<file path="src/rtl/muldiv_unit.sv">
// Iterative multiply/divide unit with architectural HI/LO registers.
// One shift-add or restoring-divide step per cycle, sign fix-up in a final cycle.
module muldiv_unit #(
    parameter int unsigned width = 32
) (
    input  logic             Clk,
    input  logic             Reset,
    input  logic             Start,
    input  logic [1:0]       Op,
    input  logic [width-1:0] OperandA,
    input  logic [width-1:0] OperandB,
    input  logic             WriteHi,
    input  logic             WriteLo,
    input  logic [width-1:0] WriteData,
    output logic             Busy,
    output logic             Done,
    output logic             DivByZero,
    output logic [width-1:0] Hi,
    output logic [width-1:0] Lo
);
    localparam int unsigned CW = $clog2(width + 1);

    typedef enum logic [1:0] {
        IDLE = 2'd0,
        RUN  = 2'd1,
        FIX  = 2'd2
    } state_t;

    state_t             r_state,  w_state_nxt;
    logic [CW-1:0]      r_cnt,    w_cnt_nxt;
    logic               r_is_div, w_is_div_nxt;
    logic               r_neg,    w_neg_nxt;
    logic               r_sign_a, w_sign_a_nxt;
    logic [width-1:0]   r_opnd,   w_opnd_nxt;
    logic [2*width-1:0] r_acc,    w_acc_nxt;
    logic [width-1:0]   r_rem,    w_rem_nxt;
    logic [width-1:0]   r_hi,     w_hi_nxt;
    logic [width-1:0]   r_lo,     w_lo_nxt;
    logic               r_busy,   w_busy_nxt;
    logic               r_done,   w_done_nxt;
    logic               r_dbz,    w_dbz_nxt;

    // Operand capture: magnitudes for signed ops, raw values otherwise
    logic             w_sa;
    logic             w_sb;
    logic [width-1:0] w_abs_a;
    logic [width-1:0] w_abs_b;
    assign w_sa    = ~Op[0] & OperandA[width-1];
    assign w_sb    = ~Op[0] & OperandB[width-1];
    assign w_abs_a = w_sa ? ('0 - OperandA) : OperandA;
    assign w_abs_b = w_sb ? ('0 - OperandB) : OperandB;

    // Multiply step: conditional add into upper half, then shift right
    logic [width-1:0] w_addend;
    logic [width:0]   w_sum;
    assign w_addend = r_acc[0] ? r_opnd : '0;
    assign w_sum    = {1'b0, r_acc[2*width-1:width]} + {1'b0, w_addend};

    // Divide step: shift next dividend bit into the partial remainder, trial subtract
    logic [width:0]   w_shift;
    logic             w_ge;
    logic [width-1:0] w_diff;
    assign w_shift = {r_rem, r_acc[width-1]};
    assign w_ge    = (w_shift >= {1'b0, r_opnd});
    assign w_diff  = w_shift[width-1:0] - r_opnd;

    logic [2*width-1:0] w_prod;
    logic [width-1:0]   w_quo;
    logic [width-1:0]   w_remf;
    assign w_prod = r_neg ? ('0 - r_acc) : r_acc;
    assign w_quo  = r_neg ? ('0 - r_acc[width-1:0]) : r_acc[width-1:0];
    assign w_remf = r_sign_a ? ('0 - r_rem) : r_rem;

    always_comb begin
        w_state_nxt  = r_state;
        w_cnt_nxt    = r_cnt;
        w_is_div_nxt = r_is_div;
        w_neg_nxt    = r_neg;
        w_sign_a_nxt = r_sign_a;
        w_opnd_nxt   = r_opnd;
        w_acc_nxt    = r_acc;
        w_rem_nxt    = r_rem;
        w_hi_nxt     = r_hi;
        w_lo_nxt     = r_lo;
        w_busy_nxt   = r_busy;
        w_done_nxt   = 1'b0;
        w_dbz_nxt    = 1'b0;

        case (r_state)
            IDLE: begin
                if (Start) begin
                    w_state_nxt  = RUN;
                    w_busy_nxt   = 1'b1;
                    w_cnt_nxt    = CW'(width);
                    w_is_div_nxt = Op[1];
                    w_neg_nxt    = w_sa ^ w_sb;
                    w_sign_a_nxt = w_sa;
                    w_rem_nxt    = '0;
                    w_opnd_nxt   = Op[1] ? w_abs_b : w_abs_a;
                    w_acc_nxt    = {{width{1'b0}}, (Op[1] ? w_abs_a : w_abs_b)};
                end else begin
                    if (WriteHi) w_hi_nxt = WriteData;
                    if (WriteLo) w_lo_nxt = WriteData;
                end
            end
            RUN: begin
                w_cnt_nxt = r_cnt - CW'(1);
                if (r_is_div) begin
                    w_rem_nxt = w_ge ? w_diff : w_shift[width-1:0];
                    w_acc_nxt = {r_acc[2*width-1:width], r_acc[width-2:0], w_ge};
                end else begin
                    w_acc_nxt = {w_sum, r_acc[width-1:1]};
                end
                if (r_cnt == CW'(1)) w_state_nxt = FIX;
            end
            FIX: begin
                w_state_nxt = IDLE;
                w_busy_nxt  = 1'b0;
                w_done_nxt  = 1'b1;
                if (r_is_div) begin
                    if (r_opnd == '0) begin
                        w_dbz_nxt = 1'b1;
                    end else begin
                        w_lo_nxt = w_quo;
                        w_hi_nxt = w_remf;
                    end
                end else begin
                    w_hi_nxt = w_prod[2*width-1:width];
                    w_lo_nxt = w_prod[width-1:0];
                end
            end
            default: w_state_nxt = IDLE;
        endcase
    end

    always_ff @(posedge Clk) begin
        if (Reset) begin
            r_state  <= IDLE;
            r_cnt    <= '0;
            r_is_div <= 1'b0;
            r_neg    <= 1'b0;
            r_sign_a <= 1'b0;
            r_opnd   <= '0;
            r_acc    <= '0;
            r_rem    <= '0;
            r_hi     <= '0;
            r_lo     <= '0;
            r_busy   <= 1'b0;
            r_done   <= 1'b0;
            r_dbz    <= 1'b0;
        end else begin
            r_state  <= w_state_nxt;
            r_cnt    <= w_cnt_nxt;
            r_is_div <= w_is_div_nxt;
            r_neg    <= w_neg_nxt;
            r_sign_a <= w_sign_a_nxt;
            r_opnd   <= w_opnd_nxt;
            r_acc    <= w_acc_nxt;
            r_rem    <= w_rem_nxt;
            r_hi     <= w_hi_nxt;
            r_lo     <= w_lo_nxt;
            r_busy   <= w_busy_nxt;
            r_done   <= w_done_nxt;
            r_dbz    <= w_dbz_nxt;
        end
    end

    assign Busy      = r_busy;
    assign Done      = r_done;
    assign DivByZero = r_dbz;
    assign Hi        = r_hi;
    assign Lo        = r_lo;
endmodule
</file>
<file path="config.mk">
export PLATFORM = ihp-sg13g2
export DESIGN_NAME = muldiv_unit
export DESIGN_NICKNAME = d
export VERILOG_FILES = /design/src/rtl/muldiv_unit.sv
export SDC_FILE = /design/constraint.sdc
export NUM_CORES = 1
export LEC_CHECK = 0
export ABC_AREA = 1
export BUFFER_PORTS_ARGS = -buffer_cell sg13g2_buf_1
export CAP_MARGIN = 20
export CORE_ASPECT_RATIO = 1.2
export CORE_MARGIN = 30
export CORE_UTILIZATION = 35
export CTS_CLUSTER_SIZE = 5
export DETAILED_ROUTE_END_ITERATION = 10
export GPL_ROUTABILITY_DRIVEN = 0
export GPL_TIMING_DRIVEN = 0
export SYNTH_ARGS = -nofsm -noshare
export SYNTH_HDL_FRONTEND = slang
export SYNTH_SLANG_ARGS = --single-unit
</file>
<file path="constraint.sdc">
create_clock -name Clk -period 7.06 [get_ports Clk]
set_clock_uncertainty 0.1 [all_clocks]
set_input_delay 0.706 -clock Clk [delete_from_list [all_inputs] [get_ports Clk]]
set_output_delay 0.706 -clock Clk [all_outputs]
set_load 0.005 [all_outputs]
</file>
Word level (Yosys, flattened, before mapping)
Index checks and enable logic that the tools add are counted.
{ "word_totals": {"word_cells": 87, "input_bits": 103, "output_inout_bits": 67, "ff_bits": 206} }
{ "op_classes": {"muxes": 34, "magnitude_cmp": 1, "addsub": 8, "reduce_logical": 13, "n_eq_ne": 11, "bitwise_logic": 6} }
{ "ops": {"columns": ["cell", "n"], "rows": [
  ["$mux W32", 18],
  ["$mux W64", 3],
  ["$pmux W32 S2", 3],
  ["$pmux W64 S2", 1],
  ["$sub A1 B32 Y32 const A", 4],
  ["$sub A1 B64 Y64 const A", 1],
  ["$add A32 B32 Y33", 1],
  ["$ge A33 B32 Y1", 1],
  ["$logic_not A32 Y1", 1],
  ["$sub A32 B32 Y32", 1],
  ["$ne A2 B2 Y1 const B", 7],
  ["$pmux W6 S2", 1],
  ["$reduce_and A2 Y1", 4],
  ["$reduce_and A4 Y1", 2],
  ["$eq A6 B1 Y1 const B", 1],
  ["$mux W6", 1],
  ["$reduce_and A3 Y1", 2],
  ["$sub A6 B1 Y6 const B", 1],
  ["$mux W2", 2],
  ["$pmux W2 S2", 1],
  ["$reduce_bool A2 Y1", 2],
  ["$mux W1", 3],
  ["$ne A3 B3 Y1 const B", 1],
  ["$not A1 Y1", 3],
  ["7 further kinds", 8]
]} }

Longest topological paths before layout
Gate-level depths: netlist (run 1).
{ "depth": {"word_depth": 6, "ltp_mapped": 42, "mapped_depth_nobuf": 41} }

Least setup slack after synthesis (run 1)
Ideal clock, no wire load.
{ "synth_timing": {"kind": "input to register", "from": "in OperandA[1]", "to": "reg r_acc[31]", "n_path_buf": 0, "setup_ps": 139, "slack_ps": 3346, "arrival_ps": 3475, "path_stages": 37, "required_ps": 6821, "cell_sequence": "inv_1 > nand3b_1 > or2_1 > nor2_1 > inv_1 > nor2_1 > inv_1 > nor2_1 > nand3_1 > nor2_1 > inv_1 > nor2_1 > nand3_1 > nor2_1 > inv_1 > nor2_1 > inv_1 > nor2_1 > inv_1 > nor2_1 > nand3_1 > nor2_1 > inv_1 > nor2_1 > inv_1 > nor2_1 > inv_1 > or3_1 > nor2_1 > nand2b_1 > nor2_1 > nand3_1 > or2_1 > o21ai_1 > and2_1 > o21ai_1 > a221oi_1"} }
{ "synth_via": {"elab_chain_cells": 5} }
{ "synth_lines": {"columns": ["item", "line", "text"], "rows": [
  ["start: declaration", "10", "input logic [width-1:0] OperandA,"],
  ["$sub A1 B32 Y32", "50", "assign w_abs_a = w_sa ? ('0 - OperandA) : OperandA;"],
  ["$mux W32", "50", null],
  ["$mux W32", "100", "w_acc_nxt = {{width{1'b0}}, (Op[1] ? w_abs_a : w_abs_b)};"],
  ["$mux W64", "91", "if (Start) begin"],
  ["$pmux W64 S2", "89", "case (r_state)"],
  ["end signal: assignment", "158", "r_acc <= w_acc_nxt;"],
  ["end: declaration", "35", "logic [2*width-1:0] r_acc, w_acc_nxt;"]
]} }
Every way passes these cells. The select of a mux whose other input is x is not followed.
A chain may end at the register's enable or synchronous reset.

Worst setup path after layout (run 1)
{ "layout_timing": {"from": "reg r_acc[0]", "to": "reg r_hi[28] (netlist: Hi[28])"} }
{ "layout_via": {"elab_chain_cells": 4} }
{ "layout_lines": {"columns": ["item", "line", "text"], "rows": [
  ["$sub A1 B64 Y64", "70", "assign w_prod = r_neg ? ('0 - r_acc) : r_acc;"],
  ["$mux W64", "70", null],
  ["$mux W32", "120", "if (r_is_div) begin"],
  ["$pmux W32 S2", "89", null],
  ["end signal: assignment", "160", "r_hi <= w_hi_nxt;"],
  ["end: declaration", "37", "logic [width-1:0] r_hi, w_hi_nxt;"]
]} }
Every way passes these cells.

==> flow_metrics.env, run 1 <==
export IMPL_power_density_nw_per_um2=114
export IMPL_regArea_um2=10100
export IMPL_ios=170
export IMPL_maxSlewViolCount=0
export IMPL_grt_pass1_wl_um=144000
export IMPL_syn_to_final_growth_pct=20.9
export IMPL_status="completed"
export IMPL_synth_seq_cells=206
export IMPL_ant_nets=0
export IMPL_die_area_um2=125000
export IMPL_min_period_ps=4590
export IMPL_rsz0062_at_grt="no"
export IMPL_fmax_mhz=218
export IMPL_finalNetCount=3189
export IMPL_setup_tns_ps=0
export IMPL_wl_metal3_um=42800
export IMPL_pre_cts_slack_ps=2510
export IMPL_antenna_found_initial=0
export IMPL_port_buffer_count=167
export IMPL_worst_slack_ps=2470
export IMPL_post_cts_repair_setup_buffers=0
export IMPL_maxCapViolCount=0
export IMPL_combPwrFrac_pct=18.0
export IMPL_worst_hold_slack_ps=208
export IMPL_n_fill_cell=5639
export IMPL_cp_buffers_inverters=7
export IMPL_critical_path_max_fanout=4
export IMPL_cp_common_cell="nor2_2"
export IMPL_yosys_top_cells_count="a21oi_1 (434), nand2_1 (300), o21ai_1 (264)"
export IMPL_insertedDiodeCount=0
export IMPL_remaining_drc_errors=0
export IMPL_cp_top_family="simple AND/OR/NAND/NOR gates"
export IMPL_yosysTopAreaCellShare_pct=33.4
export IMPL_num_rows=85
export IMPL_vias=19604
export IMPL_root_buffer="buf_16"
export IMPL_wire_per_inst_um=32.8
export IMPL_cp_arrival_ps=4640
export IMPL_vdd_drop_max_v=0.00338
export IMPL_final_layout_size_suffix_gt1_share_pct=4.04
export IMPL_ys_seq_area_share_pct=33.4
export IMPL_metal4_length_um=12100
export IMPL_avgSynthCellArea_um2=12.0
export IMPL_grt_max_degree=9
export IMPL_grt_use_total_pct=10.3
export IMPL_critPathSlowestCell="nor3_2"
export IMPL_gr_total_overflow=0
export IMPL_multi_input_area_um2=16800
export IMPL_crit_required_ps=7110
export IMPL_drtPass1Iterations=6
export IMPL_worst_slew_pin_slew_ps=437
export IMPL_setup_viol=0
export IMPL_viasPerCell=6.34
export IMPL_ys_flop_type="dfrbpq_1"
export IMPL_insertion_delay_ps=290
export IMPL_slowest_delay_ps=250
export IMPL_wl_um=101000
export IMPL_die_w_um=328
export IMPL_wl_metal2_um=46000
export IMPL_p_sw_share_pct=25.1
export IMPL_syn_inst=2524
export IMPL_postLayoutCoreUtil_pct=42.4
export IMPL_start_util_pct=35.1
export IMPL_p_seq_share_pct=41.9
export IMPL_cts_tree="built"
export IMPL_worst_setup_path_type="reg -> reg"
export IMPL_critPathLaunchType="flop"
export IMPL_p_leak_nw=3220
export IMPL_cts_buffers=51
export IMPL_cts_sinks=206
export IMPL_timing_slew_headroom_pct=82.6
export IMPL_die_y_um=382
export IMPL_path_clk_slew_ps=20
export IMPL_yosysUniqueCellTypes=35
export IMPL_grt_pass1_vias=18388
export IMPL_synth_top_area_cell="dfrbpq_1"
export IMPL_power_frac_clock_pct=40.1
export IMPL_switchingPower_w=0.00104
export IMPL_hold_path_class="reg -> reg"
export IMPL_coreArea_um2=86100
export IMPL_hpwlAfterDp_um=85800
export IMPL_syn_cell_area_um2=30200
export IMPL_critPathCaptureType="flop"
export IMPL_cts_resized=0
export IMPL_drv_fanout=0
export IMPL_p_int_w=0.00312
export IMPL_holdBufCountCts=0
export IMPL_synth_area_top_cells="dfrbpq_1 (33%), a21oi_1 (13%), o21ai_1 (7.9%)"
export IMPL_post_route_period_util_pct=65.0
export IMPL_htreeDepth=3
export IMPL_nWellTaps=0
export IMPL_drt_iter0_drc=1589
export IMPL_synth_most_common_cell="a21oi_1"
export IMPL_hold_viol=0
export IMPL_yosysWarnings=1
export IMPL_cts_buffer_depth=3
-- layout make-up --
type,instances,share of cell area [%]
buffer,249,5.24
clock buffer,58,7.14
clock inverter,1,0.0149
inverter,258,3.90
multi-input combinational,1810,45.9
sequential,206,27.6
tie,206,4.09
timing repair buffer,304,6.04
-- power by group through the flow --
stage | registers, W | clock network, W | logic, W
after floorplan | 0.00175 | 0 | 0.000436
after global routing | 0.00175 | 0.00172 | 0.000823
after CTS | 0.00175 | 0.00167 | 0.000737
final | 0.00175 | 0.00167 | 0.000749
after global placement | 0.00176 | 0 | 0.000685
after detailed placement | 0.00176 | 0 | 0.000733
-- tightest hold or removal path, stage by stage, from the launching register on --
cell and delay (ps):
dfrbpq_1 170, inv_1 40, a21oi_1 60
-- flip-flops by register name (all words and copies together) (netlist names), 2 cells and up --
register / cells
r_rem: 32
Lo: 32
r_acc: 64
r_state: 2
Hi: 32
r_cnt: 6
r_opnd: 32
-- worst paths after layout --
| path | cells after the start | to | slack [ps] | startpoint |
|---|---|---|---|---|
| worst min register to register | 2 | Lo[0] | 210 | Lo[0] |
| worst max-delay path | 41 | Hi[28] | 2470 | r_acc[0] |
| worst min-delay path | 2 | Lo[0] | 210 | Lo[0] |
| worst max register to register | 41 | Hi[28] | 2470 | r_acc[0] |
-- kinds of logic (layout without fill, tap and decap cells) --
logic type / count (synthesis) / count (layout) / synth area share [%]
AND/OR/NAND/NOR: 875 / 875 / 23.8
AO/OA/AOI/OAI: 832 / 832 / 26.8
buffers and inverters: 507 / 870 / 11.0
flip-flops: 206 / 206 / 33.4
XOR/XNOR: 103 / 103 / 4.95
other: 1 / 206 / 0.0240
-- metal layers --
layer   global-route usage, %  part of all wire, %  vias up
Metal1                      -                    -     9521
Metal2                   24.6                   45     9024
Metal3                   15.7                   42     1026
Metal4                   1.90                   12       33
Metal5                  0.144                 0.53        -
-- placed cells by master, fill, tap and decap left out, drive strengths merged --
master | netlist | routed
nand3b | 32 | 32
or3 | 2 | 2
and2 | 7 | 7
nor2b | 20 | 20
o21ai | 264 | 264
inv | 258 | 259
or2 | 3 | 3
nor4 | 2 | 2
nand3 | 132 | 132
nor2 | 260 | 260
buf | 249 | 611
xor2 | 33 | 33
a22oi | 35 | 35
nand2 | 313 | 313
and3 | 3 | 3
nand2b | 49 | 49
xnor2 | 70 | 70
dfrbpq | 206 | 206
tiehi | 1 | 206
nor3 | 37 | 37
a21oi | 437 | 437
a221oi | 67 | 67
nand4 | 15 | 15
a21o | 29 | 29
-- through the flow --
stage               std cells  total power, W  cell area (um2)
floorplan                2729         0.00218            31700
global placement         2896         0.00244            32900
detailed placement       3033         0.00249            33900
CTS                      3092         0.00416            36500
global route             3092         0.00430            36500
finish                   3092         0.00417            36500
No activity file was read; power rests on OpenSTA's default activity.
==> run 2, diff against run 1 <==
==> constraint.sdc (replaced) <==
create_clock -name Clk -period 3.87 [get_ports Clk]
set_clock_uncertainty 0.1 [all_clocks]
set_input_delay 0.387 -clock Clk [delete_from_list [all_inputs] [get_ports Clk]]
set_output_delay 0.387 -clock Clk [all_outputs]
set_load 0.005 [all_outputs]
==> run 2 against run 1 <==
  * The flow now finishes with violations (setup timing)
  * Largest power group unchanged
  * Via count up 6.1%
  * Non-clock buffer count increased by 192
  * Clock-buffer cell count stayed put
  * Hold slack about the same
  * Critical endpoint is now Lo[8]
  * Die area is the same
  * Cell count is 6.2% higher
  * Combinational power rose by 98%
  * Highest routed layer unchanged
  * Sequential share of layout area is 1.3 points lower
  * Critical path depth grew 10
  * Final area rose by 5.2%
  * Wire length grew 4.6%
==> flow_metrics.env, run 2 (synthesis gave the netlist of run 1 again) <==
export IMPL_status="finished with violations"
export IMPL_violations="setup timing"
export IMPL_drv_fanout=0
export IMPL_worst_setup_path_type="reg -> reg"
export IMPL_p_leak_nw=3120
export IMPL_die_w_um=328
export IMPL_htreeDepth=3
export IMPL_critPathSlowestCell="dfrbpq_1"
export IMPL_antenna_found_initial=0
export IMPL_num_rows=85
export IMPL_fmax_mhz=225
export IMPL_power_frac_clock_pct=39.5
export IMPL_crit_required_ps=3930
export IMPL_n_fill_cell=5563
export IMPL_ant_nets=0
export IMPL_die_y_um=382
export IMPL_worst_slew_pin_slew_ps=452
export IMPL_cts_buffer_depth=3
export IMPL_largest_reg_flops=64
export IMPL_insertedDiodeCount=0
export IMPL_nWellTaps=0
export IMPL_grt_pass1_vias=18429
export IMPL_mostFrequentLayoutCells="buf_1 (700), a21oi_1 (408), nand2_1 (286)"
export IMPL_die_area_um2=125000
export IMPL_timing_rr_end="Lo[8]"
export IMPL_rrSetupSlack_ps=-580
export IMPL_cp_arrival_ps=4510
export IMPL_holdBufCountCts=0
export IMPL_whs_path_depth=2
export IMPL_min_period_ps=4450
export IMPL_viasPerCell=6.34
export IMPL_critPathLaunchType="flop"
export IMPL_vdd_drop_max_v=0.00614
export IMPL_grt_pass1_wl_um=144000
export IMPL_setup_viol=18
export IMPL_worst_slack_ps=-582
export IMPL_hold_path_class="reg -> reg"
export IMPL_ios=170
export IMPL_setup_worst_path_end="Lo[8]"
export IMPL_syn_to_final_growth_pct=27.2
export IMPL_post_route_period_util_pct=115
export IMPL_postLayoutCoreUtil_pct=44.7
export IMPL_r2r_start="r_acc[2]"
export IMPL_grt_use_total_pct=10.3
export IMPL_slowest_delay_ps=190
export IMPL_wire_per_inst_um=32.3
export IMPL_worst_hold_slack_ps=208
export IMPL_maxCapViolCount=0
export IMPL_critical_path_max_fanout=5
export IMPL_final_cell_area_um2=38400
export IMPL_drtPass1Iterations=5
export IMPL_use_metal3_pct=15.7
export IMPL_timing_slew_headroom_pct=82.0
export IMPL_port_buffer_count=167
export IMPL_rr_worst_depth=51
export IMPL_regArea_um2=10100
export IMPL_gr_total_overflow=0
export IMPL_cts_sinks=206
export IMPL_maxSlewViolCount=0
export IMPL_place_area_um2=33900
export IMPL_cp_common_cell="buf_1"
export IMPL_cts_buffers=51
export IMPL_final_common_cell="buf_1"
export IMPL_combPwrFrac_pct=19.2
export IMPL_setup_tns_ps=-3280
export IMPL_grt_max_degree=9
export IMPL_start_util_pct=35.1
export IMPL_grt_busiest_layer="Metal2"
export IMPL_remaining_drc_errors=0
export IMPL_wl_um=106000
export IMPL_vias=20808
export IMPL_use_metal2_pct=24.6
export IMPL_insertion_delay_ps=290
export IMPL_power_density_nw_per_um2=201
export IMPL_final_layout_size_suffix_gt1_share_pct=7.43
export IMPL_root_buffer="buf_16"
export IMPL_finalNetCount=3381
export IMPL_multi_input_area_um2=17100
export IMPL_crit_start="r_acc[2]"
export IMPL_p_sw_share_pct=25.5
export IMPL_regMostFlops="r_acc"
export IMPL_switchingPower_w=0.00197
export IMPL_critPathCaptureType="flop"
export IMPL_p_seq_share_pct=41.3
export IMPL_pre_cts_slack_ps=-547
export IMPL_hpwlAfterDp_um=85800
export IMPL_cts_tree="built"
export IMPL_grt_use_metal4_pct=1.95
export IMPL_p_int_w=0.00576
export IMPL_rsz0062_at_grt="yes"
export IMPL_coreArea_um2=86100
export IMPL_path_clk_slew_ps=20
export IMPL_drt_iter0_drc=1827
export IMPL_hold_viol=0
run 2: repair_timing:
action,4_1_cts,5_1_grt
setup buffers,14,191
pin swaps,9,66
setup endpoints to repair,52,79
gates resized for setup,18,115
run 2: worst min path at each step:
stage                  start     end
3_5_place_dp            Busy    Busy
5_1_grt        WriteData[27]  Hi[27]
3_3_place_gp           Lo[0]   Lo[0]
6_report               Lo[0]   Lo[0]
2_1_floorplan           Busy    Busy
4_1_cts        WriteData[21]  Hi[21]
run 2: critical path, delay by kind of cell, from the launching register on:
family,cells,cell delay (ps)
buffers and inverters,43,3230
and+or+nand+nor,7,690
DFF,1,190
AOI/OAI and AO/OA,1,80
run 2: per-stage QoR:
| step | power [W] | instances |
|---|---|---|
| 6_report | 0.00773 | 3284 |
| 5_1_grt | 0.00796 | 3284 |
| 4_1_cts | 0.00759 | 3106 |
| 3_5_place_dp | 0.00454 | 3033 |
| 3_3_place_gp | 0.00445 | 2896 |
| 2_1_floorplan | 0.00398 | 2729 |
run 2: cell type report:
class,instances,share of cell area [%]
clock buffer,58,6.79
clock inverter,1,0.0142
buffer,242,4.86
tie,206,3.89
timing repair buffer,503,9.86
sequential,206,26.3
inverter,258,3.79
multi-input combinational,1810,44.5
run 2: power by group through the flow:
stage / registers (W) / logic [W] / clock network, W
floorplan: 0.00319 / 0.000795 / 0
global placement: 0.00320 / 0.00125 / 0
detailed placement: 0.00320 / 0.00134 / 0
CTS: 0.00319 / 0.00135 / 0.00305
global route: 0.00320 / 0.00162 / 0.00315
finish: 0.00319 / 0.00148 / 0.00306
run 2: layer usage:
layer | up-vias | wire [um]
Metal1 | 9919 | -
Metal2 | 9536 | 47600
Metal3 | 1319 | 43900
Metal4 | 34 | 14200
Metal5 | - | 472
